==> src/rtl/ascon_ct_decrypt.sv <==
// ---------------------------------------------------------------------------
// ascon_ct_decrypt
//
// Ciphertext-processing stage of the ASCON decryption path. It loads the
// 320-bit state after associated-data absorption and domain separation, then
// consumes 64-bit ciphertext words over a valid/ready stream. For each word it
// returns the recovered plaintext (x0 ^ ct) and replaces the rate word x0 with
// the ciphertext. Between words it runs a ROUNDS-round permutation, one round
// per clock. After the last word no permutation is run; the state is
// presented on y0..y4 with done=1 for the finalization stage.
//
// Ports
//   clk, rst_n          clock, asynchronous active-low reset
//   start               load s0..s4 and begin (honoured in IDLE/DONE only)
//   s0..s4              initial state words
//   ct_valid/ct_ready   ciphertext stream handshake
//   ct_data, ct_last    ciphertext word and final-word marker
//   pt_valid/pt_ready   plaintext stream handshake
//   pt_data             plaintext word, stable while pt_valid=1
//   done                ciphertext phase complete, y0..y4 valid
//   y0..y4              current state words (meaningful while done=1)
// ---------------------------------------------------------------------------
module ascon_ct_decrypt #(
    parameter int ROUNDS = 6
) (
    input  logic        clk,
    input  logic        rst_n,
    input  logic        start,
    input  logic [63:0] s0,
    input  logic [63:0] s1,
    input  logic [63:0] s2,
    input  logic [63:0] s3,
    input  logic [63:0] s4,
    input  logic        ct_valid,
    output logic        ct_ready,
    input  logic [63:0] ct_data,
    input  logic        ct_last,
    output logic        pt_valid,
    input  logic        pt_ready,
    output logic [63:0] pt_data,
    output logic        done,
    output logic [63:0] y0,
    output logic [63:0] y1,
    output logic [63:0] y2,
    output logic [63:0] y3,
    output logic [63:0] y4
);

    // Round index of the first round is 12-ROUNDS; the last round uses rnd=ROUNDS-1.
    localparam logic [3:0] RC_BASE  = 4'(12 - ROUNDS);
    localparam logic [2:0] RND_LAST = 3'(ROUNDS - 1);

    typedef enum logic [2:0] {
        ST_IDLE    = 3'd0,
        ST_WAIT_CT = 3'd1,
        ST_PT_HOLD = 3'd2,
        ST_PERM    = 3'd3,
        ST_DONE    = 3'd4
    } state_t;

    state_t state_r;
    state_t state_s;

    logic [63:0] x0_r;
    logic [63:0] x1_r;
    logic [63:0] x2_r;
    logic [63:0] x3_r;
    logic [63:0] x4_r;
    logic [2:0]  rnd_r;
    logic        last_r;
    logic [63:0] pt_data_r;
    logic        ct_ready_r;
    logic        pt_valid_r;
    logic        done_r;

    logic            start_ok_s;
    logic            ct_fire_s;
    logic            pt_fire_s;
    logic [3:0]      rc_idx_s;
    logic [7:0]      rc_s;
    logic [4:0][63:0] round_s;

    // 64-bit rotate right by a constant amount.
    function automatic logic [63:0] rotr64(input logic [63:0] v, input int n);
        return (v >> n) | (v << (64 - n));
    endfunction

    // One ASCON round: constant addition, bit-sliced S-box, linear diffusion.
    // Index k of the packed array holds state word xk.
    function automatic logic [4:0][63:0] ascon_round(input logic [4:0][63:0] x,
                                                     input logic [7:0] c);
        logic [4:0][63:0] a;
        logic [4:0][63:0] t;
        a = x;
        a[2][7:0] = a[2][7:0] ^ c;
        a[0] = a[0] ^ a[4];
        a[4] = a[4] ^ a[3];
        a[2] = a[2] ^ a[1];
        t[0] = ~a[0] & a[1];
        t[1] = ~a[1] & a[2];
        t[2] = ~a[2] & a[3];
        t[3] = ~a[3] & a[4];
        t[4] = ~a[4] & a[0];
        a[0] = a[0] ^ t[1];
        a[1] = a[1] ^ t[2];
        a[2] = a[2] ^ t[3];
        a[3] = a[3] ^ t[4];
        a[4] = a[4] ^ t[0];
        a[1] = a[1] ^ a[0];
        a[0] = a[0] ^ a[4];
        a[3] = a[3] ^ a[2];
        a[2] = ~a[2];
        a[0] = a[0] ^ rotr64(a[0], 19) ^ rotr64(a[0], 28);
        a[1] = a[1] ^ rotr64(a[1], 61) ^ rotr64(a[1], 39);
        a[2] = a[2] ^ rotr64(a[2], 1)  ^ rotr64(a[2], 6);
        a[3] = a[3] ^ rotr64(a[3], 10) ^ rotr64(a[3], 17);
        a[4] = a[4] ^ rotr64(a[4], 7)  ^ rotr64(a[4], 41);
        return a;
    endfunction

    // Round constant ((15-i)<<4)|i for the current round index i.
    always_comb begin
        rc_idx_s = RC_BASE + {1'b0, rnd_r};
        rc_s     = {4'd15 - rc_idx_s, rc_idx_s};
    end

    assign round_s = ascon_round({x4_r, x3_r, x2_r, x1_r, x0_r}, rc_s);

    // Handshake and control qualifiers.
    always_comb begin
        start_ok_s = start && ((state_r == ST_IDLE) || (state_r == ST_DONE));
        ct_fire_s  = (state_r == ST_WAIT_CT) && ct_valid;
        pt_fire_s  = (state_r == ST_PT_HOLD) && pt_ready;
    end

    // Next-state logic.
    always_comb begin
        state_s = state_r;
        case (state_r)
            ST_IDLE, ST_DONE: begin
                if (start) state_s = ST_WAIT_CT;
                else       state_s = state_r;
            end
            ST_WAIT_CT: begin
                if (ct_valid) state_s = ST_PT_HOLD;
                else          state_s = ST_WAIT_CT;
            end
            ST_PT_HOLD: begin
                if (pt_ready) state_s = last_r ? ST_DONE : ST_PERM;
                else          state_s = ST_PT_HOLD;
            end
            ST_PERM: begin
                if (rnd_r == RND_LAST) state_s = ST_WAIT_CT;
                else                   state_s = ST_PERM;
            end
            default: state_s = ST_IDLE;
        endcase
    end

    // State register.
    always_ff @(posedge clk or negedge rst_n) begin
        if (!rst_n) state_r <= ST_IDLE;
        else        state_r <= state_s;
    end

    // Datapath and registered stream/status flags.
    always_ff @(posedge clk or negedge rst_n) begin
        if (!rst_n) begin
            x0_r       <= 64'd0;
            x1_r       <= 64'd0;
            x2_r       <= 64'd0;
            x3_r       <= 64'd0;
            x4_r       <= 64'd0;
            rnd_r      <= 3'd0;
            last_r     <= 1'b0;
            pt_data_r  <= 64'd0;
            ct_ready_r <= 1'b0;
            pt_valid_r <= 1'b0;
            done_r     <= 1'b0;
        end else begin
            // Flags follow the state being entered so they line up with it.
            ct_ready_r <= (state_s == ST_WAIT_CT);
            pt_valid_r <= (state_s == ST_PT_HOLD);
            done_r     <= (state_s == ST_DONE);
            if (start_ok_s) begin
                x0_r <= s0;
                x1_r <= s1;
                x2_r <= s2;
                x3_r <= s3;
                x4_r <= s4;
            end else if (ct_fire_s) begin
                pt_data_r <= x0_r ^ ct_data;
                x0_r      <= ct_data;
                last_r    <= ct_last;
            end else if (state_r == ST_PERM) begin
                x0_r  <= round_s[0];
                x1_r  <= round_s[1];
                x2_r  <= round_s[2];
                x3_r  <= round_s[3];
                x4_r  <= round_s[4];
                rnd_r <= rnd_r + 3'd1;
            end else if (pt_fire_s) begin
                rnd_r <= 3'd0;
            end
        end
    end

    assign ct_ready = ct_ready_r;
    assign pt_valid = pt_valid_r;
    assign pt_data  = pt_data_r;
    assign done     = done_r;
    assign y0       = x0_r;
    assign y1       = x1_r;
    assign y2       = x2_r;
    assign y3       = x3_r;
    assign y4       = x4_r;

endmodule

==> config.mk <==
export PLATFORM = ihp-sg13g2
export DESIGN_NAME = ascon_ct_decrypt
export DESIGN_NICKNAME = d
export VERILOG_FILES = /design/src/rtl/ascon_ct_decrypt.sv
export SDC_FILE = /design/constraint.sdc
export NUM_CORES = 2
export LEC_CHECK = 0
export BUFFER_PORTS_ARGS = -buffer_cell sg13g2_buf_2
export CAP_MARGIN = 20
export CORE_MARGIN = 18
export CORE_UTILIZATION = 30
export CTS_CLUSTER_SIZE = 5
export DETAILED_ROUTE_END_ITERATION = 10
export PLACE_DENSITY_LB_ADDON = 0.08
export SYNTH_ARGS = -nofsm -noshare
export SYNTH_HDL_FRONTEND = slang
export SYNTH_SLANG_ARGS = --single-unit
==> constraint.sdc <==
create_clock -name clk -period 1.65 [get_ports clk]
set_input_delay 0.2475 -clock clk [delete_from_list [all_inputs] [get_ports clk]]
set_output_delay 0.2475 -clock clk [all_outputs]
set_load 0.005 [all_outputs]
==> impl_metrics.tcl <==
set metrics [dict create \
    worst_pin_slew_ps 481 \
    setup_violations 0 \
    postSynthAreaPerCell_um2 15.1 \
    wl_per_cell_um 49.7 \
    dr.pass1.iters 6 \
    fp.dieW_um 468 \
    diodes 0 \
    end_kind "flop" \
    layout-drive-gt1-share_pct 25.2 \
    status "finished, violations left" \
    first_global_vias 32700 \
    final_cell_area_um2 73600 \
    die_h_um 468 \
    post-route-drc-count 0 \
    clkLatencyLatePin_ps 350 \
    violations "max-fanout violations" \
    rsz0062_at_grt "yes" \
    grt.overflow.total 0 \
    timing.final.ws_setup_ps 63.8 \
    final_core_util_pct 39.6 \
    synth_warnings 1 \
    drt_wl_total_mm 255 \
    final_common_cell "buf_2" \
    cts.sinks 393 \
    critPathRequiredTime_ps 1870 \
    nFillCells 12100 \
    ant_nets 0 \
    grt_usage_pct 14.6 \
    timing.final.crit_share_pct 96.1 \
    fanout_violations 1 \
    syn_nets 4095 \
    max_freq_ghz 0.630 \
    grt_first_pass_wirelength_mm 334 \
    io_buffers 776 \
    final_cell_mix "buf_2, xnor2_1, buf_1, o21ai_1, dfrbpq_1" \
    period_needed_ps 1590 \
    antenna_found_initial 0 \
    fin_worst_skew_ps 10.9 \
    fin_setup_tns_ps 0 \
    root_buffer "buf_16" \
    h-tree-depth 4 \
    io_pins 777 \
    num_vias 32000 \
    cap_violations 0 \
    path_max_fanout 4 \
    cts_buffers 96 \
    ys_types 29 \
    arrival_ps 1810 \
    clk_pin_slew_ps 20 \
    drtIter0Drc 2425 \
    critPathLaunchType "flop" \
    grt_max_degree 17 \
    dpl.hpwl_mm 223 \
    viasPerCell 6.25 \
    die_area_um2 219000 \
    area.growth.synth_to_final_pct 31.4 \
    rows 114 \
    clock_path_buffers 3 \
    finalNetCount 5519 \
    criticalPathCategory "reg2reg" \
    finalHoldViolCount 0 \
    start_util_pct 30.1 \
    hold_path.class "in2reg" \
    gp_congestion 0.605 \
    core_area_um2 186000 \
    n_tap_cell 0 \
    drv_slew 0 \
    syn_area_um2 56000 \
    syn_inst 3705 \
    cts_tree "done" \
    slew_headroom_pct 80.8 \
    place_area_um2 68400 \
    ys_ff_latch 393 \
    ys_seq_area_share_pct 34.4 \
    pre_cts_ws_ps -256 \
]
-- synthesized netlist by cell type, drive strengths merged --
master  number  area [µm²]
xnor2      955       13900
buf        473        3730
o21ai      420        3810
dfrbpq     393       19300
xor2       259        3760
a22oi      252        2730
a21oi      166        1510
nor2b      144        1310
nand2      125         907
nor3       122        1110
and2       107         971
nor2        73         530
a221oi      58         842
inv         42         229
mux2        30         546
a21o        19         241
nand2b      17         154
nand3       14         127
or2         12         109
or3          7        92.5
nand3b       6        76.2
nor4         6        65.3
nand4        4        43.5
and3         1        12.7
-- registers in the layout, summed over array words and instances, names as in the netlist --
| signal | flops |
|---|---|
| ct_ready | 1 |
| done | 1 |
| last_r | 1 |
| pt_data | 64 |
| pt_valid | 1 |
| rnd_r | 3 |
| state_r | 2 |
| y0 | 64 |
| y1 | 64 |
| y2 | 64 |
| y3 | 64 |
| y4 | 64 |
-- critical path, cell delays in order, from the launching register on --
cell and delay (ps):
dfrbpq_1 220, xnor2_1 120, buf_2 110, xor2_1 100, o21ai_1 120, xnor2_1 140, buf_8 110, xnor2_1 320
buf_8 170, o21ai_1 50
-- layer usage --
metal | track usage [%] | vias up | share of wire [%] | wire [µm]
Metal2 | 33.0 | 15600 | 48 | 121000
Metal4 | 0.366 | 23 | 3.9 | 9930
Metal5 | 0.0444 | - | 0.15 | 379
Metal1 | - | 15500 | - | -
Metal3 | 25.6 | 931 | 48 | 123000
-- path summary, 6_finish.rpt --
path                             start           to  slack (ps)  cells after the start
min in group asynchronous        rst_n  pt_data[47]         250                      1
max in group asynchronous        rst_n       y4[44]         750                      4
min reg2reg                pt_data[18]  pt_data[18]         300                      2
min                             s1[42]       y1[42]         100                      3
max                              y2[1]       y0[37]          60                      9
max reg2reg                      y2[1]       y0[37]          60                      9
-- area by class of cell --
type	instances	area, µm²	share of cell area (%)
clock inverter	1	7.26	0.00986
sequential	393	19300	26.2
clock buffer	97	4400	5.98
multi-input combinational	2797	32800	44.6
timing repair buffer	1799	16900	22.9
inverter	42	229	0.311
-- metrics by stage --
step,instances,hold slack [ps]
after global routing,5129,4.57
after global placement,4979,291
after detailed placement,4979,292
final,5129,105
after floorplan,3705,289
after CTS,5106,0.0151
-- cells by family after synthesis --
group / count (synthesis) / share of synthesized area [%]
multiplexers: 30 / 0.975
XOR/XNOR: 1214 / 31.5
AND/OR/NAND/NOR: 638 / 9.82
AO/OA/AOI/OAI: 915 / 16.3
buffers and inverters: 515 / 7.06
flip-flops: 393 / 34.4
-- timing repair --
action,in CTS,in global routing
pin swaps,6,15
hold endpoints to repair,25,3
hold buffers,25,3
resized for setup,9,13
setup buffers,4,20
setup endpoints to repair,4,24
Power is not shown: default switching activity piles up to over one toggle a cycle in this logic, so the estimate is an artifact.
